The PDK used here is IHP SG13G2 with a modified .lib file: the timing, capacitance and power values were changed, while the .lef, .gds and wire RC files are unchanged. All results below are for the modified .lib, and differ from what the original PDK gives.

<file path="src/rtl/my_div32_seq.sv">
// Iterative radix-2 restoring unsigned divider with valid/ready on both sides.
// One quotient bit per clock, MSB first; result is {remainder, quotient}.
module my_div32_seq #(
  parameter int W = 32
) (
  input  logic           clk,
  input  logic           reset_n,
  input  logic           in_valid,
  output logic           in_ready,
  input  logic [W-1:0]   dataa,
  input  logic [W-1:0]   datab,
  output logic           out_valid,
  input  logic           out_ready,
  output logic [2*W-1:0] dataout,
  output logic           div_by_zero
);

  localparam int CW = $clog2(W);
  localparam logic [CW-1:0] CNT_MAX = CW'(W - 1);

  typedef enum logic [1:0] {IDLE, RUN, DONE} state_e;

  state_e           state_q, state_d;
  logic [CW-1:0]    cnt_q, cnt_d;
  logic [W-1:0]     a_q, a_d;       // dividend shifts out MSB-first, quotient bits shift in
  logic [W-1:0]     b_q, b_d;
  logic [W-1:0]     r_q, r_d;
  logic [2*W-1:0]   dout_q, dout_d;
  logic             dbz_q, dbz_d;

  logic [W:0]       r_shift;
  logic [W:0]       r_sub;
  logic             q_bit;

  // The extra top bit keeps the shifted-out remainder MSB so the compare never loses a carry.
  always_comb begin
    r_shift = {r_q, a_q[W-1]};
    r_sub   = r_shift - {1'b0, b_q};
    q_bit   = (r_shift >= {1'b0, b_q});
  end

  // NOTE: every variable gets a hold default before the case so no path leaves it unassigned (no latches).
  always_comb begin
    state_d = state_q;
    cnt_d   = cnt_q;
    a_d     = a_q;
    b_d     = b_q;
    r_d     = r_q;
    dout_d  = dout_q;
    dbz_d   = dbz_q;
    unique case (state_q)
      IDLE: begin
        if (in_valid) begin
          if (datab == '0) begin
            dout_d  = {dataa, {W{1'b1}}};
            dbz_d   = 1'b1;
            state_d = DONE;
          end else begin
            a_d     = dataa;
            b_d     = datab;
            r_d     = '0;
            cnt_d   = CNT_MAX;
            dbz_d   = 1'b0;
            state_d = RUN;
          end
        end
      end
      RUN: begin
        r_d = q_bit ? r_sub[W-1:0] : r_shift[W-1:0];
        a_d = {a_q[W-2:0], q_bit};
        if (cnt_q == '0) begin
          dout_d  = {r_d, a_d};
          state_d = DONE;
        end else begin
          cnt_d = cnt_q - 1'b1;
        end
      end
      DONE: begin
        if (out_ready) state_d = IDLE;
      end
      default: state_d = IDLE;
    endcase
  end

  // NOTE: sequential state uses non-blocking assignments so all registers update from the same pre-edge values.
  always_ff @(posedge clk or negedge reset_n) begin
    if (!reset_n) begin
      state_q <= IDLE;
      cnt_q   <= '0;
      a_q     <= '0;
      b_q     <= '0;
      r_q     <= '0;
      dout_q  <= '0;
      dbz_q   <= 1'b0;
    end else begin
      state_q <= state_d;
      cnt_q   <= cnt_d;
      a_q     <= a_d;
      b_q     <= b_d;
      r_q     <= r_d;
      dout_q  <= dout_d;
      dbz_q   <= dbz_d;
    end
  end

  assign in_ready    = (state_q == IDLE);
  assign out_valid   = (state_q == DONE);
  assign dataout     = dout_q;
  assign div_by_zero = dbz_q;

endmodule

</file>
<file path="config.mk">
export PLATFORM = ihp-sg13g2
export DESIGN_NAME = my_div32_seq
export DESIGN_NICKNAME = d
export VERILOG_FILES = /design/src/rtl/my_div32_seq.sv
export SDC_FILE = /design/constraint.sdc
export NUM_CORES = 1
export LEC_CHECK = 0
export BUFFER_PORTS_ARGS = -buffer_cell sg13g2_buf_2
export CORE_MARGIN = 24
export CORE_UTILIZATION = 60
export CTS_BUF_LIST = sg13g2_buf_4
export DETAILED_ROUTE_END_ITERATION = 7
export GPL_TIMING_DRIVEN = 0
export LIB_FILES = /design/modified/sg13g2_stdcell_typ_1p20V_25C.lib
export PLACE_DENSITY_LB_ADDON = 0.2
export SLEW_MARGIN = 20
export SYNTH_ARGS = -nofsm -noshare
export SYNTH_HDL_FRONTEND = slang
export SYNTH_SLANG_ARGS = --single-unit
export TNS_END_PERCENT = 5
</file>
<file path="constraint.sdc">
create_clock -name clk -period 2.1 [get_ports clk]
set_input_delay 0 -clock clk [delete_from_list [all_inputs] [get_ports clk]]
set_output_delay 0 -clock clk [all_outputs]
set_load 0.005 [all_outputs]
</file>
<file path="ihp-sg13g2_excerpts/config.mk">
# Excerpt of ihp-sg13g2/config.mk
# A value set with ?= is a default, which the design's own settings replace.
export DONT_USE_CELLS += \
sg13g2_lgcp_1 \
sg13g2_sighold \
sg13g2_slgcp_1 \
sg13g2_dfrbp_2
export IO_PLACER_V ?= Metal2
export IO_PLACER_H ?= Metal3
export MIN_ROUTING_LAYER    ?= Metal2
export MAX_ROUTING_LAYER    ?= Metal5
</file>
<file path="ihp-sg13g2_excerpts/tech.lef">
# Excerpt of ihp-sg13g2/lef/sg13g2_tech.lef
LAYER Metal1
  TYPE ROUTING ;
  DIRECTION HORIZONTAL ;
  PITCH 0.42 ;
  WIDTH 0.16 ;
END Metal1
LAYER Metal2
  TYPE ROUTING ;
  DIRECTION VERTICAL ;
  PITCH 0.48 ;
  WIDTH 0.20 ;
END Metal2
LAYER Metal3
  TYPE ROUTING ;
  DIRECTION HORIZONTAL ;
  PITCH 0.42 ;
  WIDTH 0.20 ;
END Metal3
LAYER Metal4
  TYPE ROUTING ;
  DIRECTION VERTICAL ;
  PITCH 0.48 ;
  WIDTH 0.20 ;
END Metal4
LAYER Metal5
  TYPE ROUTING ;
  DIRECTION HORIZONTAL ;
  PITCH 0.42 ;
  WIDTH 0.20 ;
END Metal5
# Excerpt of ihp-sg13g2/lef/sg13g2_stdcell.lef
SITE CoreSite
  CLASS CORE ;
  SIZE 0.48 BY 3.78 ;
END CoreSite
</file>
<file path="ihp-sg13g2_excerpts/setRC.tcl">
# Excerpt of ihp-sg13g2/setRC.tcl
# Resistance in kohm and capacitance in pF, per um of wire. Final timing uses extracted values instead.
set_layer_rc -layer Metal2 -resistance 2.53519E-03 -capacitance 1.69121E-04
set_layer_rc -layer Metal3 -resistance 1.54329E-03 -capacitance 1.82832E-04
set_layer_rc -layer Metal4 -resistance 6.31424E-04 -capacitance 1.66454E-04
set_layer_rc -layer Metal5 -resistance 6.84051E-04 -capacitance 8.57431E-05
set_wire_rc -signal -resistance 2.07259E-03 -capacitance 1.73072E-04
set_wire_rc -clock -resistance 2.48603E-03 -capacitance 1.44812E-04
</file>
<file path="ihp-sg13g2_excerpts/modified/cells.lib">
/* Modified .lib (not the original IHP SG13G2 values) */
/* Excerpt of the modified library that the flow read. It holds, for a selection of cell families,
   the type with the most total area after synthesis of the first run. It also covers part of the
   worst setup path after synthesis of the first run. Delay tables are given for some arcs of that
   path, cut to the rows and columns near its slews and loads. Where several tables fit an arc's
   edges, the slowest sets its delay; tables that set no delay on this path are left out. The other
   tables are samples, cut to their first index points. Everything else is left out. */
/* /design/modified/sg13g2_stdcell_typ_1p20V_25C.lib (modified) */
library (sg13g2_stdcell_typ_1p20V_25C) {
  delay_model : table_lookup;
  capacitive_load_unit (1,pf);
  leakage_power_unit : "1pW";
  time_unit : "1ns";
  voltage_unit : "1V";
  input_threshold_pct_fall : 50;
  input_threshold_pct_rise : 50;
  nom_voltage : 1.2;
  output_threshold_pct_fall : 50;
  output_threshold_pct_rise : 50;
  slew_lower_threshold_pct_fall : 20;
  slew_lower_threshold_pct_rise : 20;
  slew_upper_threshold_pct_fall : 80;
  slew_upper_threshold_pct_rise : 80;
  power_lut_template (POWER_7x7ds1) {
    variable_1 : input_transition_time;
    variable_2 : total_output_net_capacitance;
  }
  lu_table_template (TIMING_DELAY_7x7ds1) {
    variable_1 : input_net_transition;
    variable_2 : total_output_net_capacitance;
  }
  power_lut_template (passive_POWER_7x1ds1) {
    variable_1 : input_transition_time;
  }
  cell (sg13g2_a21oi_1) {
    area : 9.072;
    cell_leakage_power : 101.885;
    pin (Y) {
      direction : "output";
      function : "!((A1*A2)+B1)";
      internal_power () {
        related_pin : "B1";
        rise_power (POWER_7x7ds1) {
          index_1 ("0.0186, 0.0966");
          index_2 ("0.001, 0.0234, 0.039");
          values ( \
            "0.00268983, 0.00322651, 0.003177", \
            "0.00261853, 0.00292801, 0.00298562" \
          );
        }
      }
    }
    pin (A1) {
      direction : "input";
      capacitance : 0.00289336;
    }
    pin (A2) {
      direction : "input";
      capacitance : 0.00292751;
    }
    pin (B1) {
      direction : "input";
      capacitance : 0.00276316;
    }
  }
  cell (sg13g2_a221oi_1) {
    area : 14.5152;
    pin (Y) {
      direction : "output";
      function : "!((A1*A2)+(B1*B2)+C1)";
      timing () {
        related_pin : "A2";
        timing_sense : negative_unate;
        timing_type : combinational;
        when : "(A1 * B1 * !B2 * !C1)";
        cell_rise (TIMING_DELAY_7x7ds1) {
          index_1 ("0.0186, 0.0966, 0.174");
          index_2 ("0.001, 0.0234");
          values ( \
            "0.104386, 0.280086", \
            "0.131021, 0.307827", \
            "0.149116, 0.328435" \
          );
        }
      }
    }
    pin (A1) {
      direction : "input";
      capacitance : 0.00284789;
    }
    pin (A2) {
      direction : "input";
      capacitance : 0.00288237;
    }
    pin (B1) {
      direction : "input";
      capacitance : 0.00280755;
    }
    pin (B2) {
      direction : "input";
      capacitance : 0.00289977;
    }
    pin (C1) {
      direction : "input";
      capacitance : 0.00274166;
    }
  }
  cell (sg13g2_and3_1) {
    area : 12.7008;
    cell_leakage_power : 165.728;
    pin (X) {
      direction : "output";
      function : "(A*B*C)";
    }
    pin (A) {
      direction : "input";
      capacitance : 0.00223143;
    }
    pin (B) {
      direction : "input";
      capacitance : 0.00221268;
    }
    pin (C) {
      direction : "input";
      capacitance : 0.00221978;
    }
  }
  cell (sg13g2_and3_2) {
    area : 12.7008;
    pin (X) {
      direction : "output";
      function : "(A*B*C)";
      timing () {
        related_pin : "A";
        timing_sense : positive_unate;
        timing_type : combinational;
        cell_fall (TIMING_DELAY_7x7ds1) {
          index_1 ("0.0186, 0.0966");
          index_2 ("0.001, 0.0468, 0.078");
          values ( \
            "0.0519398, 0.0984436, 0.123654", \
            "0.0795683, 0.126781, 0.15208" \
          );
        }
      }
    }
    pin (A) {
      direction : "input";
      capacitance : 0.00224792;
    }
    pin (B) {
      direction : "input";
      capacitance : 0.00222108;
    }
    pin (C) {
      direction : "input";
      capacitance : 0.0022245;
    }
  }
  cell (sg13g2_buf_1) {
    area : 7.2576;
    cell_leakage_power : 122.452;
    pin (X) {
      direction : "output";
      function : "A";
    }
    pin (A) {
      direction : "input";
      capacitance : 0.00233129;
    }
  }
  cell (sg13g2_buf_16) {
    area : 45.36;
    pin (X) {
      direction : "output";
      function : "A";
      timing () {
        related_pin : "A";
        timing_sense : positive_unate;
        timing_type : combinational;
        cell_rise (TIMING_DELAY_7x7ds1) {
          index_1 ("0.0186, 0.0966");
          index_2 ("0.001, 0.3744");
          values ( \
            "0.0576487, 0.13384", \
            "0.0964183, 0.173839" \
          );
        }
      }
    }
    pin (A) {
      direction : "input";
      capacitance : 0.0175614;
    }
  }
  cell (sg13g2_dfrbpq_1) {
    area : 48.9888;
    cell_leakage_power : 290.994;
    pin (Q) {
      direction : "output";
      function : "IQ";
      timing () {
        related_pin : "CLK";
        timing_sense : non_unate;
        timing_type : rising_edge;
        cell_fall (TIMING_DELAY_7x7ds1) {
          index_1 ("0.0186, 0.0966");
          index_2 ("0.001, 0.0234");
          values ( \
            "0.101828, 0.138018", \
            "0.12665, 0.162923" \
          );
        }
      }
    }
    pin (CLK) {
      direction : "input";
      capacitance : 0.00318513;
      internal_power () {
        rise_power (passive_POWER_7x1ds1) {
          index_1 ("0.0186, 0.0966");
          values ( \
            "0.00983165, 0.00948784" \
          );
        }
      }
    }
    pin (D) {
      direction : "input";
      capacitance : 0.00163256;
    }
    pin (RESET_B) {
      direction : "input";
      capacitance : 0.00584966;
    }
    ff (IQ,IQN) {
      clear : "RESET_B'";
      clocked_on : "CLK";
      next_state : "D";
    }
  }
  cell (sg13g2_inv_1) {
    area : 5.4432;
    cell_leakage_power : 34.0217;
    pin (Y) {
      direction : "output";
      function : "!(A)";
      timing () {
        related_pin : "A";
        timing_sense : negative_unate;
        timing_type : combinational;
        cell_rise (TIMING_DELAY_7x7ds1) {
          index_1 ("0.0186, 0.0966, 0.174");
          index_2 ("0.001, 0.0234, 0.039");
          values ( \
            "0.0185082, 0.0764072, 0.115323", \
            "0.0358501, 0.114641, 0.155108", \
            "0.0445134, 0.144927, 0.190113" \
          );
        }
      }
    }
    pin (A) {
      direction : "input";
      capacitance : 0.00289612;
    }
  }
  cell (sg13g2_mux2_1) {
    area : 18.144;
    cell_leakage_power : 280.826;
    pin (X) {
      direction : "output";
      function : "(!S*A0)+(S*A1)";
      timing () {
        related_pin : "S";
        timing_sense : negative_unate;
        timing_type : combinational;
        when : "(A0 * !A1)";
        cell_rise (TIMING_DELAY_7x7ds1) {
          index_1 ("0.0186, 0.0966, 0.174, 0.3294");
          index_2 ("0.001, 0.0234");
          values ( \
            "0.0751153, 0.120123", \
            "0.0967609, 0.141836", \
            "0.110222, 0.15528", \
            "0.129329, 0.174429" \
          );
        }
      }
    }
    pin (A0) {
      direction : "input";
      capacitance : 0.00330885;
    }
    pin (A1) {
      direction : "input";
      capacitance : 0.00343269;
    }
    pin (S) {
      direction : "input";
      capacitance : 0.00600987;
    }
  }
  cell (sg13g2_nand2b_1) {
    area : 9.072;
    cell_leakage_power : 93.8911;
    pin (Y) {
      direction : "output";
      function : "!(!A_N*B)";
    }
    pin (A_N) {
      direction : "input";
      capacitance : 0.00183859;
    }
    pin (B) {
      direction : "input";
      capacitance : 0.0024808;
    }
  }
  cell (sg13g2_nand4_1) {
    area : 10.8864;
    pin (Y) {
      direction : "output";
      function : "!(A*B*C*D)";
      timing () {
        related_pin : "A";
        timing_sense : negative_unate;
        timing_type : combinational;
        cell_fall (TIMING_DELAY_7x7ds1) {
          index_1 ("0.0186, 0.0966");
          index_2 ("0.001, 0.0234");
          values ( \
            "0.0468566, 0.193692", \
            "0.0682927, 0.220991" \
          );
        }
      }
    }
    pin (A) {
      direction : "input";
      capacitance : 0.00235424;
    }
    pin (B) {
      direction : "input";
      capacitance : 0.00246848;
    }
    pin (C) {
      direction : "input";
      capacitance : 0.00248384;
    }
    pin (D) {
      direction : "input";
      capacitance : 0.00245946;
    }
  }
  cell (sg13g2_nor2_1) {
    area : 7.2576;
    cell_leakage_power : 46.4372;
    pin (Y) {
      direction : "output";
      function : "!(A+B)";
      timing () {
        related_pin : "A";
        timing_sense : negative_unate;
        timing_type : combinational;
        cell_rise (TIMING_DELAY_7x7ds1) {
          index_1 ("0.0186, 0.0966");
          index_2 ("0.001, 0.0234, 0.039");
          values ( \
            "0.0327194, 0.134875, 0.204903", \
            "0.0511763, 0.159151, 0.229414" \
          );
        }
      }
    }
    pin (A) {
      direction : "input";
      capacitance : 0.00367922;
    }
    pin (B) {
      direction : "input";
      capacitance : 0.00353206;
    }
  }
  cell (sg13g2_o21ai_1) {
    area : 9.072;
    cell_leakage_power : 86.1152;
    pin (Y) {
      direction : "output";
      function : "!((A1+A2)*B1)";
      timing () {
        related_pin : "A1";
        timing_sense : negative_unate;
        timing_type : combinational;
        cell_rise (TIMING_DELAY_7x7ds1) {
          index_1 ("0.0186, 0.0966, 0.174");
          index_2 ("0.001, 0.0234");
          values ( \
            "0.0454522, 0.152066", \
            "0.0648368, 0.174102", \
            "0.0774411, 0.19296" \
          );
        }
      }
      internal_power () {
        related_pin : "B1";
        rise_power (POWER_7x7ds1) {
          index_1 ("0.0186, 0.0966, 0.174");
          index_2 ("0.001, 0.0234");
          values ( \
            "0.00176066, 0.00229458", \
            "0.00160122, 0.0020492", \
            "0.00175537, 0.00189881" \
          );
        }
      }
    }
    pin (A1) {
      direction : "input";
      capacitance : 0.00333783;
    }
    pin (A2) {
      direction : "input";
      capacitance : 0.00330719;
    }
    pin (B1) {
      direction : "input";
      capacitance : 0.00317753;
    }
  }
  cell (sg13g2_or2_1) {
    area : 9.072;
    cell_leakage_power : 72.3838;
    pin (X) {
      direction : "output";
      function : "(A+B)";
    }
    pin (A) {
      direction : "input";
      capacitance : 0.00269094;
    }
    pin (B) {
      direction : "input";
      capacitance : 0.00250386;
    }
  }
  cell (sg13g2_or4_1) {
    area : 14.5152;
    pin (X) {
      direction : "output";
      function : "(A+B+C+D)";
      timing () {
        related_pin : "C";
        timing_sense : positive_unate;
        timing_type : combinational;
        cell_fall (TIMING_DELAY_7x7ds1) {
          index_1 ("0.0186, 0.0966, 0.174");
          index_2 ("0.001, 0.0234");
          values ( \
            "0.179537, 0.273107", \
            "0.207214, 0.301474", \
            "0.230289, 0.325472" \
          );
        }
      }
    }
    pin (A) {
      direction : "input";
      capacitance : 0.00282076;
    }
    pin (B) {
      direction : "input";
      capacitance : 0.00272189;
    }
    pin (C) {
      direction : "input";
      capacitance : 0.00268619;
    }
    pin (D) {
      direction : "input";
      capacitance : 0.0025967;
    }
  }
  cell (sg13g2_xor2_1) {
    area : 14.5152;
    cell_leakage_power : 160.791;
    pin (X) {
      direction : "output";
      function : "(A^B)";
      timing () {
        related_pin : "B";
        timing_sense : positive_unate;
        timing_type : combinational;
        when : "!A";
        cell_fall (TIMING_DELAY_7x7ds1) {
          index_1 ("0.0186, 0.0966");
          index_2 ("0.001, 0.0234");
          values ( \
            "0.0518173, 0.0908006", \
            "0.0717939, 0.111702" \
          );
        }
      }
    }
    pin (A) {
      direction : "input";
      capacitance : 0.00499838;
    }
    pin (B) {
      direction : "input";
      capacitance : 0.00446798;
    }
  }
}
</file>
The following results are with the modified .lib, not the original.
# --- Word level (Yosys, flattened, before mapping) ---
# Cells that the tools add are included.
word_totals:
  out_inout_bits: 67
  register_bits: 168
  elab_cells: 50
classes:
  n_lt_le_gt_ge: 1
  eq_ne: 8
  reduce_logical: 10
  mux: 21
  bitwise: 1
  n_addsub: 2
ops:
  columns: ["operator", "n"]
  rows:
  - ["two-way mux 64 bit", 3]
  - ["two-way mux 32 bit", 5]
  - ["case mux 32 bit (2 select lines)", 2]
  - ["case mux 64 bit (2 select lines)", 1]
  - ["greater-or-equal comparator 33 x 32 -> 1 bit", 1]
  - ["zero test 32 bit", 1]
  - ["subtractor 32 bit", 1]
  - ["two-way mux 5 bit", 3]
  - ["case mux 5 bit (2 select lines)", 1]
  - ["AND reduction 3 bit", 3]
  - ["two-way mux 2 bit", 4]
  - ["inequality test 2 bit, second input constant", 4]
  - ["AND reduction 4 bit", 2]
  - ["case mux 2 bit (3 select lines)", 1]
  - ["zero test 5 bit", 1]
  - ["subtractor 5 x 1 -> 5 bit, second input constant", 1]
  - ["inequality test 2 x 1 -> 1 bit, second input constant", 2]
  - ["equality test 2 x 1 -> 1 bit, second input constant", 1]
  - ["equality test 2 bit, second input constant", 1]
  - ["zero test 2 bit", 1]
  - ["AND reduction 2 bit", 1]
  - ["nonzero test 2 bit", 1]
  - ["two-way mux 1 bit", 1]
  - ["NOT 1 bit", 1]

# --- Longest topological paths before layout ---
# Gate-level depths: netlist of the first run.
depth:
  depth_word: 4
  ltp_mapped: 17
  depth_no_buf: 11

# --- Worst setup path before layout of the first run ---
# Ideal clock, no wire load.
synth_path:
  path_kind: "reg2reg"
  startpoint: "register r_q[7]"
  endpoint: "register dout_q[59] (netlist: dataout[59])"
  required_time_ns: 2.019
  arrival_time_ns: 1.686
  slack_ns: 0.333
  path_stages_with_launch: 16
  path_buffers: 4
  setup_time_ns: 0.081
  period_less_slack_ns: 1.767
  cell_sequence: "dfrbpq_1 -> buf_8 -> xor2_1 -> or3_1 -> or4_1 -> a21o_1 -> a21o_1 -> and3_2 -> buf_8 -> a221oi_1 -> or3_1 -> buf_8 -> buf_16 -> nand4_1 -> mux2_1 -> nand3_1"
synth_via:
  elab_chain_len: 4
  word_cells_on_any_way: 5
  cone_classes: "add/sub (1); order compare (1); mux (3)"
synth_rtl:
  columns: ["element", "line_no", "source"]
  rows:
  - ["start: declaration", "27", "logic [W-1:0] r_q, r_d;"]
  - ["start signal: assignment", "100", "r_q <= r_d;"]
  - ["subtractor 32 bit / greater-or-equal comparator 33 x 32 -> 1 bit (equally long branches)", "38, 39", null]
  - ["two-way mux 32 bit *", "69", "r_d = q_bit ? r_sub[W-1:0] : r_shift[W-1:0];"]
  - ["two-way mux 64 bit *", "71", "if (cnt_q == '0) begin"]
  - ["case mux 64 bit (2 select lines) *", "51", "unique case (state_q)"]
  - ["end signal: assignment", "101", "dout_q <= dout_d;"]
  - ["end: declaration", "28", "logic [2*W-1:0] dout_q, dout_d;"]
# Mark *: on every way between the ends. The rest lies on a longest branch, timed or not. The select of a mux whose other input is x is not followed.
# A chain may end at the register's enable or synchronous reset.

# --- Worst setup path after layout of the first run ---
layout_path:
  startpoint: "register b_q[0]"
  endpoint: "register dout_q[35] (netlist: dataout[35])"
layout_via:
  elab_chain_len: 4
  word_cells_on_any_way: 5
  cone_classes: "add/sub (1); order compare (1); mux (3)"
layout_rtl:
  columns: ["element", "line_no", "source"]
  rows:
  - ["start: declaration", "26", "logic [W-1:0] b_q, b_d;"]
  - ["start signal: assignment", "91", "b_q <= '0;"]
  - ["start signal: assignment", "99", "b_q <= b_d;"]
  - ["subtractor 32 bit / greater-or-equal comparator 33 x 32 -> 1 bit (equally long branches)", "38, 39", null]
  - ["two-way mux 32 bit *", "69", null]
  - ["two-way mux 64 bit *", "71", null]
  - ["case mux 64 bit (2 select lines) *", "51", null]
# Marked as above.

# --- Cells and area after synthesis of the first run, for the excerpt's cell types ---
synth_cells_by_type:
  columns: ["cell", "n", "total_area_um2"]
  rows:
  - ["dfrbpq_1", 168, 8230.1]
  - ["o21ai_1", 135, 1224.7]
  - ["a21oi_1", 121, 1097.7]
  - ["nand2b_1", 78, 707.6]
  - ["nor2_1", 90, 653.2]
  - ["buf_1", 68, 493.5]
  - ["xor2_1", 33, 479.0]
  - ["mux2_1", 26, 471.7]
  - ["and3_1", 29, 368.3]
  - ["a221oi_1", 16, 232.2]
  - ["nand4_1", 16, 174.2]
  - ["inv_1", 31, 168.7]
  - ["buf_16", 2, 90.7]
  - ["or2_1", 10, 90.7]
  - ["or4_1", 4, 58.1]
  - ["and3_2", 1, 12.7]
  - ["types not in the excerpt (17)", 288, 2839.3]
  - ["total", 1116, 17392.6]

# --- Worst setup path after synthesis of the first run, arc by arc ---
# Ideal clock, no wire load.
synth_path_start:
  path_kind: "reg2reg"
  launch_clk_at_ns: 0.0000
synth_arcs:
  columns: ["cell", "pins", "edges", "in_slew_ns", "fanout", "load_cap_pF", "arc_delay_ns"]
  rows:
  - ["dfrbpq_1", "CLK -> Q", "rise -> fall", 0.0000, 1, 0.0087, 0.1083]
  - ["buf_8", "A -> X", "fall -> fall", 0.0241, 8, 0.0260, 0.0767]
  - ["xor2_1", "B -> X", "fall -> fall", 0.0263, 3, 0.0102, 0.0699]
  - ["or3_1", "A -> X", "fall -> fall", 0.0514, 2, 0.0060, 0.1741]
  - ["or4_1", "C -> X", "fall -> fall", 0.0470, 1, 0.0025, 0.1957]
  - ["a21o_1", "B1 -> X", "fall -> fall", 0.0436, 3, 0.0078, 0.1057]
  - ["a21o_1", "A1 -> X", "fall -> fall", 0.0367, 3, 0.0069, 0.1019]
  - ["and3_2", "A -> X", "fall -> fall", 0.0344, 1, 0.0087, 0.0654]
  - ["buf_8", "A -> X", "fall -> fall", 0.0222, 5, 0.0162, 0.0722]
  - ["a221oi_1", "A2 -> Y", "fall -> rise", 0.0225, 2, 0.0064, 0.1484]
  - ["or3_1", "B -> X", "rise -> rise", 0.1322, 1, 0.0090, 0.1478]
  - ["buf_8", "A -> X", "rise -> rise", 0.0540, 3, 0.0291, 0.0866]
  - ["buf_16", "A -> X", "rise -> rise", 0.0304, 10, 0.0395, 0.0714]
  - ["nand4_1", "A -> Y", "rise -> fall", 0.0250, 2, 0.0104, 0.1101]
  - ["mux2_1", "S -> X", "fall -> rise", 0.1240, 1, 0.0026, 0.1046]
  - ["nand3_1", "B -> Y", "rise -> fall", 0.0201, 1, 0.0016, 0.0473]
synth_path_end:
  arrival_time_ns: 1.6862
  required_time_ns: 2.0190
  slack_ns: 0.3327

The following results are with the modified .lib, not the original.
==> results of run 1 <==
power groups by stage:
| stage | Combinational [mW] | Clock, mW | Sequential, mW |
|---|---|---|---|
| finish | 8.14 | 1.72 | 6.12 |
| detailed placement | 7.63 | 0 | 6.07 |
| global route | 8.84 | 1.85 | 6.20 |
| floorplan | 5.56 | 0 | 5.91 |
| global placement | 7.26 | 0 | 6.06 |
| CTS | 7.80 | 1.69 | 6.02 |
layer usage:
metal / routed length, µm / part of all wire [%] / vias up
Metal1: - / - / 4710
Metal2: 22800 / 51 / 4626
Metal3: 19500 / 43 / 395
Metal4: 2650 / 5.9 / 8
Metal5: 34 / 0.076 / -
critical path, delay by kind of cell, from the launching register on:
family                    cells  cell delay, ns
DFF                           1            0.14
AOI/OAI and AO/OA             2            0.20
and+or+nand+nor               3            0.30
xor gates and xnor gates      1            0.11
buffers and inverters        17            1.25
muxes                         1            0.09
cell type report:
class	instances	area, µm²	area share [%]
timing repair buffer	323	3270	15.3
multi-input combinational	829	8190	38.4
clock buffer	49	711	3.33
buffer	81	709	3.32
sequential	168	8240	38.6
clock inverter	8	43.5	0.204
inverter	31	171	0.799
timing repair:
action / CTS / global route
pin swaps: 5 / 15
endpoints found under the hold margin: 98 / 0
resized for setup: 6 / 24
endpoints found under the setup margin: 34 / 67
setup buffers: 4 / 35
hold buffers: 66 / 0
Yosys cell counts:
cell / number
a21o_1: 12
a21oi_1: 121
a21oi_2: 1
a221oi_1: 16
a22oi_1: 5
and2_1: 9
and3_1: 29
and3_2: 1
and4_1: 1
buf_1: 68
buf_16: 2
buf_2: 11
buf_4: 1
buf_8: 6
dfrbpq_1: 168
inv_1: 31
mux2_1: 26
nand2_1: 93
nand2b_1: 78
nand3_1: 44
nand3b_1: 3
nand4_1: 16
nor2_1: 90
nor2b_1: 31
nor2b_2: 1
nor3_1: 15
nor4_1: 18
o21ai_1: 135
or2_1: 10
or3_1: 5
or4_1: 4
xnor2_1: 32
xor2_1: 33
state kept, by name, indices dropped and copies added (netlist names):
name	count
a_q	32
b_q	32
cnt_q	5
dataout	64
div_by_zero	1
r_q	32
state_q	2
stage by stage:
| stage | setup TNS (ns) | worst slack, ns |
|---|---|---|
| final | -0.141 | -0.0783 |
| after detailed placement | -1.26 | -0.104 |
| after global routing | -0.495 | -0.222 |
| after global placement | -42.85 | -0.337 |
| after floorplan | 0 | 0.333 |
| after CTS | 0 | 0.00230 |
path summary, 6_finish.rpt:
check	start	to	slack [ns]	depth (start not counted)
min in group asynchronous	reset_n	b_q[8]	0.18	3
max in group asynchronous	reset_n	dataout[40]	1.28	5
worst min register to register	dataout[0]	dataout[0]	0.20	2
worst max-delay path	b_q[0]	dataout[35]	-0.08	24
worst min-delay path	datab[12]	b_q[12]	0.11	4
worst max register to register	b_q[0]	dataout[35]	-0.08	24
logic make-up after synthesis:
kind of cell              count (synthesis)  synth area share, %
DFF                                     168                 47.3
muxes                                    26                 2.71
AOI/OAI and AO/OA                       290                 16.0
buffers and inverters                   119                 5.80
xor gates and xnor gates                 65                 5.42
and+or+nand+nor                         448                 22.8
==> reports/results.txt, run 1 <==
status - complete, but fails checks
failing checks - max-fanout violations, negative setup slack
first-pass GRT wire length - 66.8 mm
clk sinks - 168
net switching power - 5.86 mW
Yosys cell types - 33
fin cells - 1489
fillers - 1211
Layout Utilization - 75.5%
max-slew violations - 0
Clock Latency Late Sink - 0.42 ns
CP Max Fanout - 5
most frequent cells in the layout - buf_1, dfrbpq_1, buf_2, o21ai_1, a21oi_1
share of layout cells above drive strength 1 - 15.0%
placed insts - 1334
commonest non-fill, non-tap cell in the layout - buf_1
Layout area overhead - 22.7%
maximum vdd drop - 25.2 mV
clock skew - 0.0159 ns
syn nets - 1184
Setup crit end kind - flop
Worst Hold Class - primary input to flop
Final period util - 104%
dpl hpwl - 33.9 mm
Tapcells - 0
DR vias/cell - 6.54
Most Frequent Cell on Critical Path - buf_1
Synth area leaders - dfrbpq_1, o21ai_1, a21oi_1
Final WS setup - -0.0783 ns
vias - 9739
Switching Share - 36.7%
H-tree depth - 5
Pre-antenna DRT Iters - 5
grt ovf - 0
CTS tree - built
DR iter-0 viols - 646
clock transition at the registers of the reported paths - 0.06 ns
layout net count - 1551
Max stage delay on crit path - 0.15 ns
Fin. Hold Viols - 0
DP Area - 0.0192 mm²
Leak Pwr - 398 nW
vias in the first global route - 9371
sequential-to-total area share from yosys stat - 47.3%
Seq pwr share - 38.3%
drc violations - 0
# port buffers - 134
P_int - 10.1 mW
RSZ-0062 raised after global routing - true
number of warning messages in the yosys log - 1
Slowest cell on crit path - a221oi_1
GP Congestion - 0.545
Cell Rows - 44
max-cap viol count - 0
Worst Tran Pin Value - 0.349 ns
Metal2 Use GR - 30.3%
# setup viols final - 2
# diodes - 0
part of the power in combinational logic - 51.0%
cts bufs inserted - 49
mapped cell area - 0.0174 mm²
Peak Freq - 459 MHz
DIE WIDTH - 218 µm
Clk pwr share - 10.7%
synthesized instance count - 1116
Tot GR Track Use - 12.1%
Worst Setup Start Kind - flop
cell taking the most area after synthesis - dfrbpq_1
PwrDens - 749 mW/mm²
initial antenna violation count - 0
Starting Density - 61.5%
fin crit period - 2.18 ns
fin area - 0.0213 mm²
Clock Tree Buf Depth - 3
final wirelength - 44.9 mm
largest net degree at the start of global routing - 17
Synth Area per Inst - 15.6 µm²
WL/cell - 30.2 µm
Yosys reg bits - 168
Die Span Y - 218 µm
Die ar. - 0.0476 mm²
Worst Path Arrival - 2.50 ns
kind of critical path - flop to flop
Hold Slack - 0.106 ns
core footprint - 0.0283 mm²
Metal4 usage in global routing - 0.432%
Ports - 135
GR peak layer - Metal2
CTS root buf - buf_4
WP data required - 2.43 ns
routing usage on Metal3 - 19.0%
share of the synthesized area in the top cell type - 47.3%
overall power - 16.0 mW
Rel. slew slack - 86.1%
max-fanout violation count - 1
Antenna Nets Post-Route - 0
Cell Chain, Critical Path - nor2b_2 > a221oi_1 > buf_1 > buf_1 > buf_1 > buf_1 > buf_1 > buf_1 > buf_1 > buf_1 > buf_1 > buf_1 > buf_1 > buf_1 > buf_1 > buf_1 > buf_1 > buf_1 > buf_1 > nand3_1 > xor2_1 > nand3_1 > mux2_1 > o21ai_1
Power figures use the tool's default switching activity.
==> run 2, diff against run 1 <==
- clock period: 2.1 -> 2.2 ns (I/O delays scaled with it)
The following results are with the modified .lib, not the original.
==> run 2 against run 1 <==
The flow still finishes with violations (max-fanout violations, negative setup slack). Highest routed layer unchanged. Final cell count is 0.74% lower. Power decreased by 5.3%. Clock power down 5%. Die area unchanged. Non-clock buffer count decreased by 11. Via count down 0.49%. Combinational power is 5.0% lower. Critical path depth increased by 4.
==> reports/results.txt, run 2 (synthesis results as in run 1) <==
Cell Rows - 44 (unchanged)
Ports - 135 (unchanged)
# diodes - 0 (unchanged)
clock transition at the registers of the reported paths - 0.05 ns (about the same)
WP data required - 2.53 ns (+0.10 ns)
cts bufs inserted - 49 (unchanged)
Starting Density - 61.5% (unchanged)
commonest non-fill, non-tap cell in the layout - buf_1
initial antenna violation count - 0 (unchanged)
Layout area overhead - 22.2%
GP Congestion - 0.545 (unchanged)
DR vias/cell - 6.56 (+0.25%)
Hold Slack - 0.114 ns (+0.00814 ns)
kind of critical path - flop to flop
RSZ-0062 raised after global routing - true
DIE WIDTH - 218 µm (unchanged)
RR Startpoint - b_q[2]
drc violations - 0 (unchanged)
most frequent cells in the layout - buf_1, dfrbpq_1, buf_2, o21ai_1, a21oi_1
share of layout cells above drive strength 1 - 14.5% (-0.43 points)
Tapcells - 0 (unchanged)
Slowest cell on crit path - dfrbpq_1
vias - 9691 (-0.49%)
Peak Freq - 451 MHz (-1.8%)
grt ovf - 0 (unchanged)
Metal3 WL post-DR - 19.6 mm (+0.83%)
Clock Latency Late Sink - 0.42 ns (about the same)
Rel. slew slack - 86.0% (about the same)
HP Start - datab[21]
Worst Hold Class - primary input to flop
fin crit period - 2.22 ns (+0.0398 ns)
fillers - 1231 (+1.7%)
Antenna Nets Post-Route - 0 (unchanged)
CTS tree - built
core footprint - 0.0283 mm² (unchanged)
delay-heaviest family, CP - buffers and inverters
CP Max Fanout - 6 (+1)
Routed Metal2 length - 22.4 mm (-1.5%)
largest net degree at the start of global routing - 17 (unchanged)
Metal4 Routed Length - 2.72 mm (+2.6%)
Worst Path Buf+Inv - 19 (+2)
status - complete, but fails checks
H-tree depth - 5 (unchanged)
Setup crit end kind - flop
CTS root buf - buf_4
# setup viols final - 1 (-1)
overall power - 15.1 mW (-5.3%)
Final WS setup - -0.0181 ns (+0.0602 ns)
max-cap viol count - 0 (unchanged)
Die ar. - 0.0476 mm² (unchanged)
Tot GR Track Use - 12.1% (-0.032 points)
final wirelength - 44.8 mm (-0.30%)
Worst Setup Start Kind - flop
clock skew - 0.0135 ns (-0.00243 ns)
# port buffers - 134 (unchanged)
failing checks - max-fanout violations, negative setup slack
Setup TNS Final - -0.0181 ns (+0.123 ns)
first-pass GRT wire length - 66.6 mm (-0.30%)
Worst Path Arrival - 2.54 ns (+0.04 ns)
Critical Path Start - b_q[2]
maximum vdd drop - 18.7 mV (-26%)
Worst Tran Pin Value - 0.350 ns (+0.00108 ns)
max-fanout violation count - 1 (unchanged)
Final period util - 101% (-2.9 points)
WL/cell - 30.3 µm (+0.44%)
Max stage delay on crit path - 0.12 ns (-0.03 ns)
DR iter-0 viols - 676 (+4.6%)
Clock Tree Buf Depth - 3 (unchanged)
Die Span Y - 218 µm (unchanged)
PwrDens - 712 mW/mm² (-4.9%)
layout net count - 1540 (-0.71%)
Pre-antenna DRT Iters - 5 (unchanged)
Layout Utilization - 75.2% (-0.29 points)
clk sinks - 168 (unchanged)
max-slew violations - 0 (unchanged)
vias in the first global route - 9349 (-0.23%)
Most Frequent Cell on Critical Path - buf_1
Leak Pwr - 399 nW (about the same)
max reg flops - 64 (unchanged)
Fin. Hold Viols - 0 (unchanged)
dpl hpwl - 33.9 mm (unchanged)
-- run 2: cell types whose count changed in the layout (fill, tap and decap cells not counted), moves of 3 or more --
| cell | before | now |
|---|---|---|
| buf_1 | 180 | 169 |
| buf_8 | 5 | 8 |
| dfrbpq_1 | 161 | 167 |
| dfrbpq_2 | 7 | 1 |
-- run 2: area by class of cell --
type | instances | area, µm² | area share (%)
flip-flops and latches | 168 | 8230 | 38.7
multi-input cells | 829 | 8170 | 38.4
repair buffers | 305 | 3090 | 14.5
plain buffers | 88 | 842 | 3.96
clock buffers | 49 | 711 | 3.35
inverters | 31 | 171 | 0.802
clock inverters | 8 | 43.5 | 0.205
-- run 2: through the flow --
step | cell area (µm²) | instances | setup WS [ns]
after global routing | 21300 | 1478 | -0.201
after floorplan | 17400 | 1116 | 0.433
after detailed placement | 19200 | 1334 | -0.00378
after CTS | 21100 | 1457 | 0.00461
final | 21300 | 1478 | -0.0181
after global placement | 18600 | 1250 | -0.237
-- run 2: report_power, final --
part	switching, mW	total, mW	internal [mW]
Sequential	0.550	5.78	5.23
Combinational	4.11	7.73	3.61
Clock	0.854	1.63	0.777
Total	5.52	15.1	9.62
-- run 2: tightest hold or removal path, stage by stage --
cell           delay [ns]
dlygate4sd3_1        0.37
buf_2                0.08
nand2_1              0.03
o21ai_1              0.03
-- run 2: path summary, 6_finish.rpt --
path	endpoint	slack, ns	depth (start not counted)
setup / recovery	dataout[35]	-0.02	28
hold / removal	b_q[21]	0.11	4
setup reg to reg	dataout[35]	-0.02	28
hold reg to reg	dataout[0]	0.20	2
max in group asynchronous	dataout[40]	1.38	5
min in group asynchronous	a_q[9]	0.17	3
-- run 2: repair_timing --
action | CTS | global route
hold buffers | 66 | 0
pin swaps | 1 | 9
hold endpoints to repair | 98 | 0
setup buffers | 0 | 21
gates resized for setup | 1 | 12
setup endpoints to repair | 1 | 47
-- run 2: metal layers --
metal   vias up  part of all wire, %  global-route usage, %
Metal2     4621                   50                   30.1
Metal3      382                   44                   19.0
Metal5        -                0.038                      0
Metal1     4684                    -                      -
Metal4        4                  6.1                  0.432
==> run 3, diff against run 2 <==
- SKIP_CTS_REPAIR_TIMING: unset -> 1
- clock period: 2.2 -> 2.5 ns (I/O delays scaled with it)
The following results are with the modified .lib, not the original.
==> run 3 against run 2 <==
The flow finishes with violations (max-fanout violations). Via count down 1.5%. Maximum frequency down 2.7%. Cell area down 0.96%. Global-route usage down 0.56 points. Flip-flop and latch count unchanged. Combinational power down 14%. Largest power group unchanged. Highest routed layer unchanged.
==> reports/results.txt, run 3 (synthesis results as in run 1) <==
CP Max Fanout - 8 (+2)
# setup viols final - 0 (-1)
Leak Pwr - 399 nW (+0.19%)
Slowest cell on crit path - nor4_1
clock transition at the registers of the reported paths - 0.06 ns (about the same)
max-fanout violation count - 1 (unchanged)
Worst Tran Pin Value - 0.354 ns (+0.00379 ns)
cts bufs inserted - 49 (unchanged)
GP Congestion - 0.545 (unchanged)
dpl hpwl - 33.9 mm (unchanged)
Metal3 WL post-DR - 19.4 mm (-1.4%)
drc violations - 0 (unchanged)
Setup TNS Final - 0 ns (+0.0181 ns)
Levels on crit path - 17 (-39%)
PwrDens - 624 mW/mm² (-12%)
Metal4 Routed Length - 2.35 mm (-14%)
pre-CTS WS - 0.296 ns (+0.300 ns)
final wirelength - 44.1 mm (-1.6%)
vias in the first global route - 8992 (-3.8%)
# port buffers - 134 (unchanged)
Setup crit end kind - flop
Ports - 135 (unchanged)
Fin. Hold Viols - 0 (unchanged)
Tapcells - 0 (unchanged)
Reg2Reg Depth - 17 (-39%)
grt ovf - 0 (unchanged)
Worst Hold Class - primary input to flop
Cell Rows - 44 (unchanged)
Antenna Nets Post-Route - 0 (unchanged)
maximum vdd drop - 23.1 mV (+24%)
Metal2 Use GR - 28.2% (-1.9 points)
max-cap viol count - 0 (unchanged)
clk sinks - 168 (unchanged)
Pre-antenna DRT Iters - 5 (unchanged)
fin crit period - 2.28 ns (+0.0605 ns)
status - complete, but fails checks
Peak Freq - 439 MHz (-2.7%)
Layout area overhead - 21.1%
routing usage on Metal3 - 18.6% (-0.34 points)
CTS tree - built
Rel. slew slack - 85.9% (-0.15 points)
WP data required - 2.84 ns (+0.31 ns)
most frequent cells in the layout - dfrbpq_1, buf_1, buf_2, o21ai_1, a21oi_1
Max stage delay on crit path - 0.21 ns (+0.09 ns)
Metal4 usage in global routing - 0.211% (-0.22 points)
max-slew violations - 0 (unchanged)
DIE WIDTH - 218 µm (unchanged)
Clock Tree Buf Depth - 3 (unchanged)
Clock Latency Late Sink - 0.42 ns (about the same)
DR vias/cell - 6.54 (-0.20%)
Tot GR Track Use - 11.5% (-0.56 points)
WL/cell - 30.2 µm (-0.25%)
commonest non-fill, non-tap cell in the layout - dfrbpq_1
Worst Path Buf+Inv - 6 (-13)
largest net degree at the start of global routing - 17 (unchanged)
share of layout cells above drive strength 1 - 14.1% (-0.41 points)
Die Span Y - 218 µm (unchanged)
first-pass GRT wire length - 63.5 mm (-4.6%)
Layout Utilization - 74.5% (-0.72 points)
delay-heaviest family, CP - simple AND/OR/NAND/NOR gates
kind of critical path - flop to flop
RSZ-0062 raised after global routing - false
core footprint - 0.0283 mm² (unchanged)
Starting Density - 61.5% (unchanged)
initial antenna violation count - 1 (+1)
Routed Metal2 length - 22.4 mm (-0.32%)
layout net count - 1519 (-1.4%)
Hold Path Depth - 3 (-1)
Cell Chain, Critical Path - buf_2 > buf_1 > nand2b_1 > nand4_1 > nor4_1 > nand2_1 > a21o_1 > and3_2 > buf_8 > a221oi_1 > or3_1 > buf_8 > buf_16 > buf_1 > nand4_1 > mux2_1 > nand3_1
Final WS setup - 0.221 ns (+0.239 ns)
Final period util - 91.1% (-9.7 points)
vias - 9541 (-1.5%)
Worst Setup Start Kind - flop
clock skew - 0.0142 ns (+0.000718 ns)
overall power - 13.1 mW (-13%)
failing checks - max-fanout violations
H-tree depth - 5 (unchanged)
DR iter-0 viols - 539 (-20%)
max reg flops - 64 (unchanged)
Worst Path Arrival - 2.61 ns (+0.07 ns)
Die ar. - 0.0476 mm² (unchanged)
CTS root buf - buf_4
GR peak layer - Metal2
run 3: through the flow:
step | hold slack, ns | cell area [µm²] | cells
floorplan | 0.0640 | 17400 | 1116
global placement | 0.140 | 18600 | 1250
detailed placement | 0.142 | 19200 | 1334
CTS | -0.300 | 20000 | 1391
global route | 0.0637 | 21100 | 1458
finish | 0.112 | 21100 | 1458
run 3: final timing paths:
check	startpoint	endpoint	slack, ns
worst max-delay path	r_q[13]	dataout[59]	0.22
max in group asynchronous	reset_n	dataout[39]	1.68
worst min-delay path	datab[19]	b_q[19]	0.11
worst min register to register	dataout[0]	dataout[0]	0.20
min in group asynchronous	reset_n	r_q[28]	0.17
worst max register to register	r_q[13]	dataout[59]	0.22
run 3: worst reg2reg max path, stage delays in order, from the launching register on:
cell and delay, ns:
dfrbpq_1 0.12, buf_2 0.07, buf_1 0.16, nand2b_1 0.09, nand4_1 0.10, nor4_1 0.21
nand2_1 0.08, a21o_1 0.12, and3_2 0.07, buf_8 0.08, a221oi_1 0.19, or3_1 0.18
buf_8 0.10, buf_16 0.07, buf_1 0.19, nand4_1 0.19, mux2_1 0.12, nand3_1 0.07
run 3: final cells by class:
cell class	instances	area (µm²)
repair buffers	284	2900
multi-input cells	829	8150
plain buffers	88	840
flip-flops and latches	168	8230
inverters	31	169
diodes	1	5.44
clock inverters	8	43.5
fillers	1275	7200
clock buffers	49	711
run 3: layer usage:
metal | up-vias | share of wire [%]
Metal1 | 4646 | -
Metal2 | 4525 | 51
Metal3 | 368 | 44
Metal4 | 2 | 5.3
Metal5 | - | 0.027
run 3: power by group:
part / total (mW) / switching, mW / internal [mW]
Clock: 1.44 / 0.752 / 0.684
Combinational: 6.62 / 3.56 / 3.06
Sequential: 5.08 / 0.479 / 4.60
Total: 13.1 / 4.79 / 8.34
